--- src/rtl/ram_sum_sequencer_if.sv ---
// RAM-side bus used by ram_sum_sequencer.
//   address : word address into the 1024 x 10 RAM
//   we      : synchronous write enable
//   wdata   : write data
//   rdata   : asynchronous read data for the current address
// master modport is the sequencer; slave modport is the RAM.
interface ram_sum_sequencer_if;
  logic [9:0] address;
  logic       we;
  logic [9:0] wdata;
  logic [9:0] rdata;

  modport master (output address, output we, output wdata, input rdata);
  modport slave  (input address, input we, input wdata, output rdata);
endinterface

--- src/rtl/ram_sum_sequencer.sv ---
// ram_sum_sequencer: on a start pulse, fetches a base pointer from RAM[PTR_ADDR],
// sums NUM_OPS consecutive signed 10-bit words starting at that pointer, writes
// the sum to the word after the operands and reports result/overflow.
// Ports:
//   clk      : rising-edge clock
//   reset    : asynchronous active-high reset
//   start    : one-cycle request, sampled only in IDLE
//   ram      : RAM bus (address/we/wdata out, rdata in)
//   busy     : high in every state except IDLE
//   done     : one-cycle completion pulse
//   result   : last sum written, held until the next completion
//   overflow : sticky signed overflow of the last run, held with result
module ram_sum_sequencer #(
  parameter logic [9:0]  PTR_ADDR = 10'd0,
  parameter int unsigned NUM_OPS  = 2
) (
  input  logic                    clk,
  input  logic                    reset,
  input  logic                    start,
  ram_sum_sequencer_if.master     ram,
  output logic                    busy,
  output logic                    done,
  output logic [9:0]              result,
  output logic                    overflow
);

  typedef enum logic [2:0] {
    S_IDLE,
    S_FETCH,
    S_READ,
    S_WRITE,
    S_DONE
  } state_e;

  state_e     state_q, state_d;
  logic [9:0] ptr_q, ptr_d;
  logic [9:0] acc_q, acc_d;
  logic       ovf_q, ovf_d;
  logic [4:0] idx_q, idx_d;
  logic [9:0] result_q, result_d;
  logic       overflow_q, overflow_d;
  logic [9:0] address_q, address_d;
  logic       we_q, we_d;
  logic [9:0] wdata_q, wdata_d;
  logic       busy_q, busy_d;
  logic       done_q, done_d;
  logic [9:0] sum;

  // Every output is a flop, so each one is decoded from the next state and
  // the next datapath values rather than from the current state.
  always_comb begin
    state_d    = state_q;
    ptr_d      = ptr_q;
    acc_d      = acc_q;
    ovf_d      = ovf_q;
    idx_d      = idx_q;
    result_d   = result_q;
    overflow_d = overflow_q;
    sum        = acc_q + ram.rdata;

    unique case (state_q)
      S_IDLE: begin
        if (start) state_d = S_FETCH;
      end
      S_FETCH: begin
        ptr_d   = ram.rdata;
        acc_d   = '0;
        ovf_d   = 1'b0;
        idx_d   = '0;
        state_d = S_READ;
      end
      S_READ: begin
        acc_d = sum;
        // Signed overflow: operands agree in sign, sum disagrees.
        ovf_d = ovf_q | ((acc_q[9] == ram.rdata[9]) && (sum[9] != acc_q[9]));
        idx_d = idx_q + 5'd1;
        if (idx_q == 5'(NUM_OPS - 1)) state_d = S_WRITE;
      end
      S_WRITE: begin
        result_d   = acc_q;
        overflow_d = ovf_q;
        state_d    = S_DONE;
      end
      S_DONE: begin
        state_d = S_IDLE;
      end
      default: state_d = S_IDLE;
    endcase

    address_d = PTR_ADDR;
    we_d      = 1'b0;
    wdata_d   = '0;
    busy_d    = (state_d != S_IDLE);
    done_d    = (state_d == S_DONE);
    unique case (state_d)
      S_READ:  address_d = ptr_d + 10'(idx_d);
      S_WRITE: begin
        address_d = ptr_d + 10'(NUM_OPS);
        we_d      = 1'b1;
        wdata_d   = acc_d;
      end
      default: address_d = PTR_ADDR;
    endcase
  end

  always_ff @(posedge clk or posedge reset) begin
    if (reset) begin
      state_q    <= S_IDLE;
      ptr_q      <= '0;
      acc_q      <= '0;
      ovf_q      <= 1'b0;
      idx_q      <= '0;
      result_q   <= '0;
      overflow_q <= 1'b0;
      address_q  <= '0;
      we_q       <= 1'b0;
      wdata_q    <= '0;
      busy_q     <= 1'b0;
      done_q     <= 1'b0;
    end else begin
      state_q    <= state_d;
      ptr_q      <= ptr_d;
      acc_q      <= acc_d;
      ovf_q      <= ovf_d;
      idx_q      <= idx_d;
      result_q   <= result_d;
      overflow_q <= overflow_d;
      address_q  <= address_d;
      we_q       <= we_d;
      wdata_q    <= wdata_d;
      busy_q     <= busy_d;
      done_q     <= done_d;
    end
  end

  assign ram.address = address_q;
  assign ram.we      = we_q;
  assign ram.wdata   = wdata_q;
  assign busy        = busy_q;
  assign done        = done_q;
  assign result      = result_q;
  assign overflow    = overflow_q;

endmodule
--- src/flat_wrapper.sv ---
// flat-port wrapper written by rule: the top's interface ports become plain ports
module ram_sum_sequencer_flat 
#(
  parameter logic [9:0]  PTR_ADDR = 10'd0,
  parameter int unsigned NUM_OPS  = 2
)
  (clk, reset, start, busy, done, result, overflow, ram_address, ram_we, ram_wdata, ram_rdata);
  ram_sum_sequencer_if ram_i ();
  input  logic clk;
  input  logic reset;
  input  logic start;
  output logic busy;
  output logic done;
  output logic [9:0] result;
  output logic overflow;
  output wire logic [$bits(ram_i.address)-1:0] ram_address;
  output wire logic [$bits(ram_i.we)-1:0] ram_we;
  output wire logic [$bits(ram_i.wdata)-1:0] ram_wdata;
  input wire logic [$bits(ram_i.rdata)-1:0] ram_rdata;
  assign ram_address = ram_i.address;
  assign ram_we = ram_i.we;
  assign ram_wdata = ram_i.wdata;
  assign ram_i.rdata = ram_rdata;
  ram_sum_sequencer #(.PTR_ADDR(PTR_ADDR), .NUM_OPS(NUM_OPS)) u_core (.clk(clk), .reset(reset), .start(start), .ram(ram_i), .busy(busy), .done(done), .result(result), .overflow(overflow));
endmodule
--- config.mk ---
export PLATFORM = asap7
export DESIGN_NAME = ram_sum_sequencer_flat
export DESIGN_NICKNAME = d
export VERILOG_FILES = /design/src/rtl/ram_sum_sequencer_if.sv /design/src/rtl/ram_sum_sequencer.sv /design/src/flat_wrapper.sv
export SDC_FILE = /design/constraint.sdc
export NUM_CORES = 1
export LEC_CHECK = 0
export ABC_AREA = 1
export BUFFER_PORTS_ARGS = -buffer_cell BUFx2_ASAP7_75t_R
export CORE_MARGIN = 1.5
export CORE_UTILIZATION = 59
export CORNER = BC
export DETAILED_ROUTE_END_ITERATION = 16
export PLACE_DENSITY = 0.85
export SYNTH_ARGS = -nofsm -noshare
export SYNTH_HDL_FRONTEND = slang
export SYNTH_SLANG_ARGS = --single-unit
--- constraint.sdc ---
# times in ps, capacitances in fF
create_clock -name clk -period 322 [get_ports clk]
set_input_delay 0 -clock clk [delete_from_list [all_inputs] [get_ports clk]]
set_output_delay 0 -clock clk [all_outputs]
set_load 2 [all_outputs]
==> results of run 1 <==
[worst max-delay path by stage]
stage	slack, ps	end
finish	20	u_core.ram.address[4]$_DFF_PP0_
detailed placement	26	u_core.ram.address[4]$_DFF_PP0_
global placement	33	u_core.ram.address[4]$_DFF_PP0_
floorplan	52	u_core.ram.address[7]$_DFF_PP0_
CTS	22	u_core.ram.address[4]$_DFF_PP0_
global route	10	u_core.ram.address[7]$_DFF_PP0_
[cell families (layout without fill, tap and decap cells)]
| logic type | after synthesis | after routing |
|---|---|---|
| xor gates and xnor gates | 13 | 13 |
| buffers and inverters | 112 | 179 |
| and+or+nand+nor | 141 | 141 |
| DFF | 62 | 62 |
| adders and majority gates | 5 | 5 |
| other | 1 | 62 |
| AOI/OAI and AO/OA | 87 | 87 |
[stage by stage]
step / total power, mW / cells / hold slack (ps)
floorplan: 1.548 / 482 / 5.616
global placement: 1.611 / 584 / 24.50
detailed placement: 1.632 / 584 / 24.83
CTS: 1.846 / 621 / 0.6615
global route: 1.913 / 621 / 0.3164
finish: 1.842 / 621 / 1.397
[cell usage after synthesis (5+ instances only)]
master	n	area share, %
INVx1	83	6.2
DFFASRHQNx1	62	40
NAND2x1	41	6.1
NOR2x1	34	5.1
OAI21x1	28	5.6
AO21x1	21	3.1
AOI21x1	19	3.8
NAND2x2	14	3.5
AND2x2	12	1.8
NAND3x1	12	3.3
BUFx2	10	1.2
XOR2x2	9	2.5
AO32x1	8	1.6
AND3x1	7	1.0
OA21x2	6	1.0
BUFx3	5	0.75
NOR2x2	5	1.2
NOR3x1	5	1.4
[per-layer routing]
metal / global-route usage [%] / part of all wire (%)
M2: 18.14 / 35
M3: 16.89 / 53
M4: 1.667 / 9.2
M5: 2.302 / 2.5
M6: 0 / 0
M7: 0 / 0
[report_power, final]
| group | switching [mW] | internal (mW) |
|---|---|---|
| Combinational | 0.701 | 0.445 |
| Clock | 0.115 | 0.0937 |
| Sequential | 0.0868 | 0.401 |
[worst reg2reg max path: cells and delay by family, from the launching register on]
kind / cells / stage delay, ps
simple gates: 3 / 106
xor+xnor: 1 / 18
flops: 1 / 78
buf+inv: 1 / 16
compound gates: 3 / 43
fa+ha+maj: 1 / 28
[registers in the layout, summed over array words and instances (netlist names)]
register            count
u_core.acc_q           10
u_core.busy             1
u_core.done             1
u_core.idx_q            5
u_core.overflow         1
u_core.ovf_q            1
u_core.ptr_q           10
u_core.ram.address     10
u_core.ram.wdata       10
u_core.ram.we           1
u_core.result          10
u_core.state_q          2
[cell type report]
cell class	count	area [µm²]
Fill cell	476	28.23
Multi-Input combinational cell	246	28.26
Clock inverter	4	0.3353
Inverter	92	4.447
Sequential cell	62	23.50
Clock buffer	12	1.239
Tap cell	72	2.100
Timing Repair Buffer	71	5.234
Tie cell	62	2.712
==> summary.txt, run 1 <==
STA
  • Fin worst setup slack: between 20 and 25 ps
  • RSZ-0062 raised after global routing: false
  • Clk_skew: between 4 and 5 ps
  • Worst-Margin Slew: around 220 ps
  • Part of the cycle the worst path needs: approximately 94%
  • Slew margin rel.: approximately a third
  • Fin crit period: 301.6 ps
  • Slew Viols, Final: 0
  • Hold Fails Final Rpt: 0
  • Setup TNS: 0 ps
  • Max Freq: between 3000 and 4000 MHz
  • Count of final setup violators: 0

Logic synthesis
  • Syn Inst Count: approximately 420
  • Main combinational cell family by area after synthesis: simple AND/OR/NAND/NOR gates
  • #FFs+latches synth: 62
  • Ys Warns: 1
  • Distinct cells, synth: 40
  • Commonest register cell after synthesis: DFFASRHQNx1
  • Xor-xnor portion of the synthesized cell area: 3.622%
  • Mapped Area: roughly 58 µm²
  • Post-synthesis sequential area ratio: between 40% and 50%
  • Complex-gate fraction of the synthesized area: 16.41%
  • Adder-cell share of the synthesized area: between 1 and 1.5%
  • Syn avg cell area: 0.1386 µm²
  • Async SR Flop Fraction: 100.0%
  • Simple-Gate Fraction of Synth Area: a little over a quarter

Critical path
  • Worst setup path start: u_core.state_q[0]$_DFF_PP0_
  • Slowest cell on the critical path: DFFASRHQNx1
  • WP depth: 9
  • Crit path kind: flip-flop to flip-flop
  • Critical path cell sequence: NAND3x2 -> NAND3x1 -> NAND2x1 -> FAx1 -> INVx1 -> OAI21x1 -> AOI21x1 -> XOR2x1 -> AO21x1
  • CP max FO: 10
  • Worst path arrival time: 334 ps
  • Crit end category: flip-flop
  • Critical path's largest stage delay: between 70 and 80 ps
  • Family with the most delay on the worst path: simple AND/OR/NAND/NOR gates
  • CP startpoint kind: flip-flop
  • CP required: ~350 ps
  • CP bufs+invs: 1
  • FF-to-FF End: u_core.ram.address[4]$_DFF_PP0_
  • R2R setup slack: around 20 ps
  • Worst Reg-to-Reg Cells: 9
  • R2r startpoint: u_core.state_q[0]$_DFF_PP0_

Power and ir drop
  • Pwr dens: around 27000 mW/mm²
  • Leakage power: roughly 33 nW
  • VDD IR-drop max: 0.007580 V

Placement
  • I/O Buffers: 46
  • Hpwl dp: approximately 800 µm
  • Dpl ws: ~26 ps
  • Final GP Congestion: ~0.55
  • Placed Area: 64.72 µm²

Layout
  • Final #Nets: 560
  • Most common cell after layout, fill and taps aside: INVx1
  • Antenna cells: 0
  • Share of cells above drive strength 1: between 20% and 30%
  • Most frequent cells in the layout: INVx1, BUFx2, DFFASRHQNx1, TIEHIx1, NAND2x1
  • P&R area growth vs syn: 16.21%
  • Post-layout instance area: 67.83 µm²
  • Final core occ: 70.61%

Hold path
  • Worst Hold Class: input pin to flip-flop
  • Hold depth: 5
  • Sink of the worst hold path: u_core.acc_q[0]$_DFF_PP0_
  • HP Start: ram_rdata[0]

Detailed routing
  • DRC: 0
  • Iter 0 DRT Violations: 41
  • Total Wirelength: about 1000 µm
  • WL/cell: about 1.7 µm
  • Vias per cell: 6.077
  • DR vias: 3774
  • Drt pass-1 iters: 3
  • M4 wire length: approximately 96 µm
  • ANT nets after route: 0
  • WL M3: approximately 560 µm
  • WL M2: between 300 and 400 µm

CTS
  • Clock sink total: 62
  • CTS hold repair buffers: 21
  • H-tree Lvls: 3
  • CTS tree: done
  • CTS Buf Count: 9
  • Bufs on Longest Clock Path: 2
  • CTS Root Cell: BUFx2
  • Skew-Pair Late Insertion Delay: ~47 ps
  • # resized after CTS: 0
  • Post-CTS Setup Inserts: 0
  • Clock transition at path regs: 26 ps

Job
  • MaxCap Viol Count: 0

Floorplan
  • Cell row count: 36
  • Die width: 12.95 µm
  • Die height: about 13 µm
  • Top Ports: 47
  • Area of the core: between 90 and 100 µm²
  • Starting density of the core: between 60 and 70%
  • Total Die Area: between 150 and 200 µm²

Global route
  • Via count of the first global-routing pass: about 3600
  • GRT overflow: 0
  • Tot GR Track Use: ~8%
  • Largest net degree at the start of global routing: 63
  • First-pass GRT wire length: 1728 µm

Status
  • Outcome: completed
(Power assumes the default switching activity.)
==> run 2: changes to the inputs <==
- CORE_UTILIZATION: 59 -> 41
- PLACE_DENSITY: 0.85 -> 0.65
==> summary.txt, run 2 (synthesized netlist as in run 1, its figures left out) <==
Layout
  • # fillers: 725 (was 476)
  • Antenna cells: 0 (unchanged)
  • Share of cells above drive strength 1: 27.92% (was 28.05%)
  • P&R area growth vs syn: 18.21% (was 16.21%)
  • Most frequent cells in the layout: INVx1, BUFx2, DFFASRHQNx1, TIEHIx1, NAND2x1 (unchanged)
  • Non-Filler Instances: 634 (was 621)
  • Final core occ: 50.02% (was 70.61%)
  • Reg area: 23.50 µm² (unchanged)
  • Area occupied by multi-input gates: 28.26 µm² (unchanged)
  • Most common cell after layout, fill and taps aside: INVx1 (unchanged)
  • Post-layout instance area: 68.99 µm² (was 67.83 µm²)
  • Final #Nets: 559 (was 560)

Floorplan
  • Die height: 14.93 µm (was 12.95 µm)
  • Top Ports: 47 (unchanged)
  • Starting density of the core: 42.32% (was 60.76%)
  • Total Die Area: 222.9 µm² (was 167.6 µm²)
  • Area of the core: 137.9 µm² (was 96.05 µm²)
  • Die width: 14.93 µm (was 12.95 µm)
  • Cell row count: 43 (was 36)

STA
  • Fin crit period: 290.9 ps (was 301.6 ps)
  • Count of final setup violators: 0 (unchanged)
  • Fin worst setup slack: 31.07 ps (was 20.37 ps)
  • Slew Viols, Final: 0 (unchanged)
  • Setup TNS: 0 ps (unchanged)
  • Part of the cycle the worst path needs: 90.35% (was 93.67%)
  • Slew margin rel.: 27.77% (was 32.12%)
  • RSZ-0062 raised after global routing: false (unchanged)
  • Clk_skew: 2.881 ps (was 4.270 ps)
  • Max Freq: 3437 MHz (was 3315 MHz)
  • Hold Slack: -11.49 ps (was 1.397 ps)
  • Hold Fails Final Rpt: 8 (was 0)
  • Worst-Margin Slew: 231.1 ps (was 217.2 ps)

Detailed routing
  • DR vias: 3749 (was 3774)
  • Drt pass-1 iters: 3 (unchanged)
  • Total Wirelength: 1081 µm (was 1045 µm)
  • Vias per cell: 5.913 (was 6.077)
  • DRC: 0 (unchanged)
  • Iter 0 DRT Violations: 83 (was 41)
  • WL/cell: 1.705 µm (was 1.683 µm)
  • ANT nets after route: 0 (unchanged)

Placement
  • Dpl ws: 38.83 ps (was 25.88 ps)
  • Final GP Congestion: 0.5225 (was 0.5461)
  • Placed cells: 600 (was 584)
  • Hpwl dp: 839.9 µm (was 800 µm)
  • I/O Buffers: 46 (unchanged)
  • Placed Area: 65.30 µm² (was 64.72 µm²)

Critical path
  • CP required: 355 ps (about the same)
  • R2R setup slack: 31 ps (was 20 ps)
  • CP startpoint kind: flip-flop (unchanged)
  • R2r startpoint: u_core.state_q[0]$_DFF_PP0_ (unchanged)
  • FF-to-FF End: u_core.ram.address[4]$_DFF_PP0_ (unchanged)
  • CP max FO: 10 (unchanged)
  • Worst path arrival time: 324 ps (was 334 ps)
  • Crit path kind: flip-flop to flip-flop (unchanged)
  • Worst Reg-to-Reg Cells: 9 (unchanged)
  • Crit end category: flip-flop (unchanged)

Power and ir drop
  • VDD IR-drop max: 0.006917 V (was 0.007580 V)
  • Leakage power: 34.22 nW (was 33.24 nW)
  • Pwr dens: 28010 mW/mm² (was 27160 mW/mm²)
  • Total chip power: 1.933 mW (was 1.842 mW)

CTS
  • Bufs on Longest Clock Path: 2 (unchanged)
  • CTS Root Cell: BUFx4 (was BUFx2)
  • CTS tree: done (unchanged)
  • H-tree Lvls: 3 (unchanged)
  • Clock sink total: 62 (unchanged)
  • Skew-Pair Late Insertion Delay: 47 ps (about the same)
  • Post-CTS Setup Inserts: 0 (unchanged)
  • CTS Buf Count: 9 (unchanged)
  • Clock transition at path regs: 15 ps (was 26 ps)

Status
  • Outcome: finished, violations left (was completed)
  • Failing checks: negative hold slack

Job
  • MaxCap Viol Count: 0 (unchanged)

Global route
  • Largest net degree at the start of global routing: 63 (unchanged)
  • First-pass GRT wire length: 1800 µm (was 1728 µm)
  • Via count of the first global-routing pass: 3710 (was 3568)
  • Tot GR Track Use: 6.243% (was 8.015%)
  • GRT overflow: 0 (unchanged)

Hold path
  • Worst Hold Class: input pin to asynchronous set/reset pin (was input pin to flip-flop)
[run 2: cell count changes in the layout (fill, tap and decap cells not counted), sizes merged]
| cell | delta |
|---|---|
| INV | -4 |
| BUF | +3 |
[run 2: worst max-delay path, stage by stage (launching register included)]
cell and delay [ps]:
DFFASRHQNx1 67, NAND3x2 52, NAND3x1 24, NAND2x1 22, FAx1 28, INVx1 16, OAI21x1 13, AOI21x1 16
XOR2x1 18, AO21x1 15
[run 2: worst max-delay path by stage]
stage	slack, ps	depth (start not counted)	end	from
3_3_place_gp	42	12	u_core.ram.address[8]$_DFF_PP0_	u_core.state_q[0]$_DFF_PP0_
4_1_cts	34	9	u_core.ram.address[4]$_DFF_PP0_	u_core.state_q[0]$_DFF_PP0_
5_1_grt	18	9	u_core.ram.address[4]$_DFF_PP0_	u_core.state_q[0]$_DFF_PP0_
3_5_place_dp	39	12	u_core.ram.address[7]$_DFF_PP0_	u_core.state_q[0]$_DFF_PP0_
2_1_floorplan	52	14	u_core.ram.address[7]$_DFF_PP0_	u_core.state_q[1]$_DFF_PP0_
6_report	31	9	u_core.ram.address[4]$_DFF_PP0_	u_core.state_q[0]$_DFF_PP0_
[run 2: what timing repair did]
item                      4_1_cts  5_1_grt
hold endpoints to repair       22        0
hold buffers                   18        0
gates resized for setup         0        0
[run 2: power by group]
part | switching (mW) | total, mW | leakage, nW | internal, mW
registers | 0.0805 | 0.484 | 6.77 | 0.403
clock network | 0.107 | 0.298 | 2.05 | 0.191
logic | 0.705 | 1.15 | 25.4 | 0.445
total | 0.893 | 1.93 | 34.2 | 1.04
[run 2: per-layer routing]
| metal | up-vias | wire, µm | track usage [%] | share of wire (%) |
|---|---|---|---|---|
| M1 | 1467 | - | - | - |
| M5 | 0 | 33 | 2.300 | 3.1 |
| M6 | 0 | 0 | 0 | 0 |
| M3 | 136 | 573 | 13.13 | 53 |
| M7 | - | 0 | 0 | 0 |
| M4 | 45 | 55 | 1.555 | 5.1 |
| M2 | 2101 | 419 | 13.33 | 39 |
[run 2: area by class of cell]
class / instances / area share (%)
tie: 62 / 3.931
clock buffer: 16 / 3.445
timing repair buffer: 70 / 7.523
tap: 86 / 3.635
multi-input combinational: 246 / 40.96
inverter: 92 / 6.445
sequential: 62 / 34.07
==> run 3: changes to the inputs <==
- ABC_AREA: 1 -> default
==> summary.txt, run 3 <==
Critical path
  • R2R setup slack: 14 ps (was 31 ps)
  • Critical path cell sequence: INVx1 -> NAND2x1 -> FAx1 -> FAx1 -> INVx1 -> MAJx2 -> AO221x1 -> AO222x2 -> NAND2x1 -> XOR2x2 -> XNOR2x2 -> AND2x2 (was NAND3x2 -> NAND3x1 -> NAND2x1 -> FAx1 -> INVx1 -> OAI21x1 -> AOI21x1 -> XOR2x1 -> AO21x1)
  • Critical path's largest stage delay: 44 ps (was 67 ps)
  • Worst Reg-to-Reg Cells: 12 (was 9)
  • CP max FO: 3 (was 10)
  • Crit path kind: flip-flop to flip-flop (unchanged)
  • Setup crit end: u_core.ram.wdata[9]$_DFF_PP0_ (was u_core.ram.address[4]$_DFF_PP0_)
  • Worst setup path start: u_core.acc_q[0]$_DFF_PP0_ (was u_core.state_q[0]$_DFF_PP0_)
  • Slowest cell on the critical path: DFFASRHQNx1 (unchanged)
  • CP required: 356 ps (was 355 ps)
  • R2r startpoint: u_core.acc_q[0]$_DFF_PP0_ (was u_core.state_q[0]$_DFF_PP0_)
  • FF-to-FF End: u_core.ram.wdata[9]$_DFF_PP0_ (was u_core.ram.address[4]$_DFF_PP0_)
  • CP startpoint kind: flip-flop (unchanged)
  • Crit end category: flip-flop (unchanged)
  • Worst path arrival time: 341 ps (was 324 ps)

Power and ir drop
  • VDD IR-drop max: 0.005504 V (was 0.006917 V)
  • Leakage power: 32.98 nW (was 34.22 nW)
  • Pwr dens: 27440 mW/mm² (was 28010 mW/mm²)

Detailed routing
  • ANT nets after route: 0 (unchanged)
  • DRC: 0 (unchanged)
  • WL/cell: 1.759 µm (was 1.705 µm)
  • Vias per cell: 6.400 (was 5.913)
  • Total Wirelength: 1073 µm (was 1081 µm)
  • Iter 0 DRT Violations: 93 (was 83)
  • Drt pass-1 iters: 2 (was 3)
  • DR vias: 3904 (was 3749)

STA
  • Hold Slack: -1.783 ps (was -11.49 ps)
  • Worst-Margin Slew: 204.8 ps (was 231.1 ps)
  • Setup TNS: 0 ps (unchanged)
  • RSZ-0062 raised after global routing: false (unchanged)
  • Part of the cycle the worst path needs: 95.55% (was 90.35%)
  • Slew margin rel.: 36.00% (was 27.77%)
  • Slew Viols, Final: 0 (unchanged)
  • Max Freq: 3250 MHz (was 3437 MHz)
  • Count of final setup violators: 0 (unchanged)
  • Clk_skew: 3.202 ps (was 2.881 ps)
  • Fin crit period: 307.7 ps (was 290.9 ps)
  • Hold Fails Final Rpt: 4 (was 8)

Floorplan
  • Area of the core: 131.0 µm² (was 137.9 µm²)
  • Cell row count: 42 (was 43)
  • Die width: 14.57 µm (was 14.93 µm)
  • Top Ports: 47 (unchanged)
  • Starting density of the core: 41.91% (was 42.32%)
  • Die height: 14.57 µm (was 14.93 µm)
  • Total Die Area: 212.4 µm² (was 222.9 µm²)

Logic synthesis
  • Synth top area cells: DFFASRHQNx1, INVx1, NAND2x1 (unchanged)
  • Most frequent cell after synthesis: INVx1 (unchanged)
  • Async SR Flop Fraction: 100.0% (unchanged)
  • Commonest register cell after synthesis: DFFASRHQNx1 (unchanged)
  • Ys Warns: 1 (unchanged)
  • Mapped Area: 54.92 µm² (was 58.36 µm²)
  • Distinct cells, synth: 43 (was 40)
  • Post-synthesis sequential area ratio: 42.79% (was 40.27%)
  • Complex-gate fraction of the synthesized area: 21.34% (was 16.41%)
  • Xor-xnor portion of the synthesized cell area: 5.309% (was 3.622%)
  • Syn Inst Count: 395 (was 421)
  • Simple-Gate Fraction of Synth Area: 17.52% (was 26.88%)
  • Top cells by count, synth: INVx1, DFFASRHQNx1, NAND2x1 (unchanged)
  • Main combinational cell family by area after synthesis: compound AO/OA/AOI/OAI gates (was simple AND/OR/NAND/NOR gates)
  • Syn avg cell area: 0.1390 µm² (was 0.1386 µm²)
  • Yosys top cell area share: 42.79% (was 40.27%)
  • Yosys top cell by area: DFFASRHQNx1 (unchanged)
  • Adder-cell share of the synthesized area: 3.504% (was 1.499%)
  • #FFs+latches synth: 62 (unchanged)

Layout
  • Antenna cells: 0 (unchanged)
  • Final #Nets: 537 (was 559)
  • Most common cell after layout, fill and taps aside: BUFx2 (was INVx1)
  • P&R area growth vs syn: 19.62% (was 18.21%)
  • Most frequent cells in the layout: BUFx2, INVx1, DFFASRHQNx1, TIEHIx1, NAND2x1 (was INVx1, BUFx2, DFFASRHQNx1, TIEHIx1, NAND2x1)
  • Share of cells above drive strength 1: 35.36% (was 27.92%)
  • Final core occ: 50.13% (was 50.02%)

Global route
  • Tot GR Track Use: 6.448% (was 6.243%)
  • GRT overflow: 0 (unchanged)
  • Via count of the first global-routing pass: 3597 (was 3710)
  • Largest net degree at the start of global routing: 63 (unchanged)
  • First-pass GRT wire length: 1743 µm (was 1800 µm)

Placement
  • I/O Buffers: 46 (unchanged)
  • Hpwl dp: 783.2 µm (was 839.9 µm)
  • Final GP Congestion: 0.5140 (was 0.5225)

Hold path
  • Worst Hold Class: input pin to asynchronous set/reset pin (unchanged)

CTS
  • Bufs on Longest Clock Path: 2 (unchanged)
  • H-tree Lvls: 3 (unchanged)
  • CTS tree: done (unchanged)
  • # resized after CTS: 0 (unchanged)
  • Clock transition at path regs: 18 ps (was 15 ps)
  • CTS Buf Count: 9 (unchanged)
  • Skew-Pair Late Insertion Delay: 48 ps (was 47 ps)
  • Clock sink total: 62 (unchanged)
  • CTS Root Cell: BUFx4 (unchanged)

Job
  • MaxCap Viol Count: 0 (unchanged)

Status
  • Failing checks: negative hold slack (unchanged)
  • Outcome: finished, violations left (unchanged)
[run 3: cell types whose count changed in the layout (fill, tap and decap cells not counted), sizes merged, moves of 11 or more]
cell   change
NOR2      -26
NAND2     -24
INV       -15
NAND3     -14
OAI21     -14
OA21      +13
XNOR2     +13
AOI21     -11
[run 3: kinds of logic after synthesis]
family / after synthesis
AOI/OAI and AO/OA: 103
xor gates and xnor gates: 18
adders and majority gates: 13
buffers and inverters: 95
DFF: 62
other: 1
and+or+nand+nor: 103
[run 3: cell type report]
class / instances / area (µm²)
flip-flops and latches: 62 / 23.50
tie cells: 62 / 2.712
inverters: 73 / 3.310
repair buffers: 76 / 5.657
well taps: 84 / 2.449
clock buffers: 12 / 1.560
clock inverters: 4 / 0.3208
fillers: 676 / 65.35
multi-input cells: 237 / 26.19
[run 3: where the power goes]
group | switching (mW) | total [mW] | internal (mW)
clock network | 0.117 | 0.246 | 0.129
registers | 0.0797 | 0.498 | 0.418
logic | 0.558 | 1.06 | 0.501
total | 0.754 | 1.80 | 1.05
[run 3: metrics by stage]
stage | power [mW] | instance area [µm²] | cells | hold slack [ps] | setup WS [ps]
6_report | 1.803 | 65.70 | 610 | -1.783 | 14.32
5_1_grt | 1.874 | 65.70 | 610 | 1.533 | 2.707
4_1_cts | 1.810 | 65.70 | 610 | 0.8087 | 14.00
3_5_place_dp | 1.556 | 62.21 | 572 | 25.52 | 18.37
3_3_place_gp | 1.544 | 62.21 | 572 | 24.81 | 21.48
2_1_floorplan | 1.427 | 57.59 | 456 | 6.612 | 22.14
[run 3: repair_timing]
| item | CTS | global route |
|---|---|---|
| setup buffers | 0 | 0 |
| endpoints found under the hold margin | 24 | 0 |
| hold buffers | 22 | 0 |
[run 3: critical path: cells and delay by family (launching register included)]
kind | cells | cell delay, ps
adder cells (fa/ha/maj) | 3 | 74
flip-flops | 1 | 44
XOR/XNOR | 2 | 53
AND/OR/NAND/NOR | 3 | 43
AO/OA/AOI/OAI | 2 | 56
buffers and inverters | 2 | 22
[run 3: worst min path at each step]
| stage | startpoint | to | slack [ps] | depth (start not counted) |
|---|---|---|---|---|
| after global placement | ram_rdata[0] | u_core.ptr_q[0]$_DFF_PP0_ | 25 | 2 |
| after detailed placement | ram_rdata[0] | u_core.ptr_q[0]$_DFF_PP0_ | 26 | 2 |
| after floorplan | ram_rdata[0] | u_core.ptr_q[0]$_DFF_PP0_ | 7 | 1 |
| after global routing | reset | u_core.ram.address[0]$_DFF_PP0_ | 2 | 2 |
| after CTS | ram_rdata[7] | u_core.acc_q[7]$_DFF_PP0_ | 0.8 | 5 |
| final | reset | u_core.ram.address[0]$_DFF_PP0_ | -2 | 2 |
[run 3: layer usage]
metal / wire length [µm] / up-vias / global-route usage (%)
M1: - / 1480 / -
M2: 432 / 2201 / 15.04
M3: 524 / 187 / 12.35
M4: 88 / 36 / 2.029
M5: 27 / 0 / 2.182
M6: 0 / 0 / 0
M7: 0 / - / 0
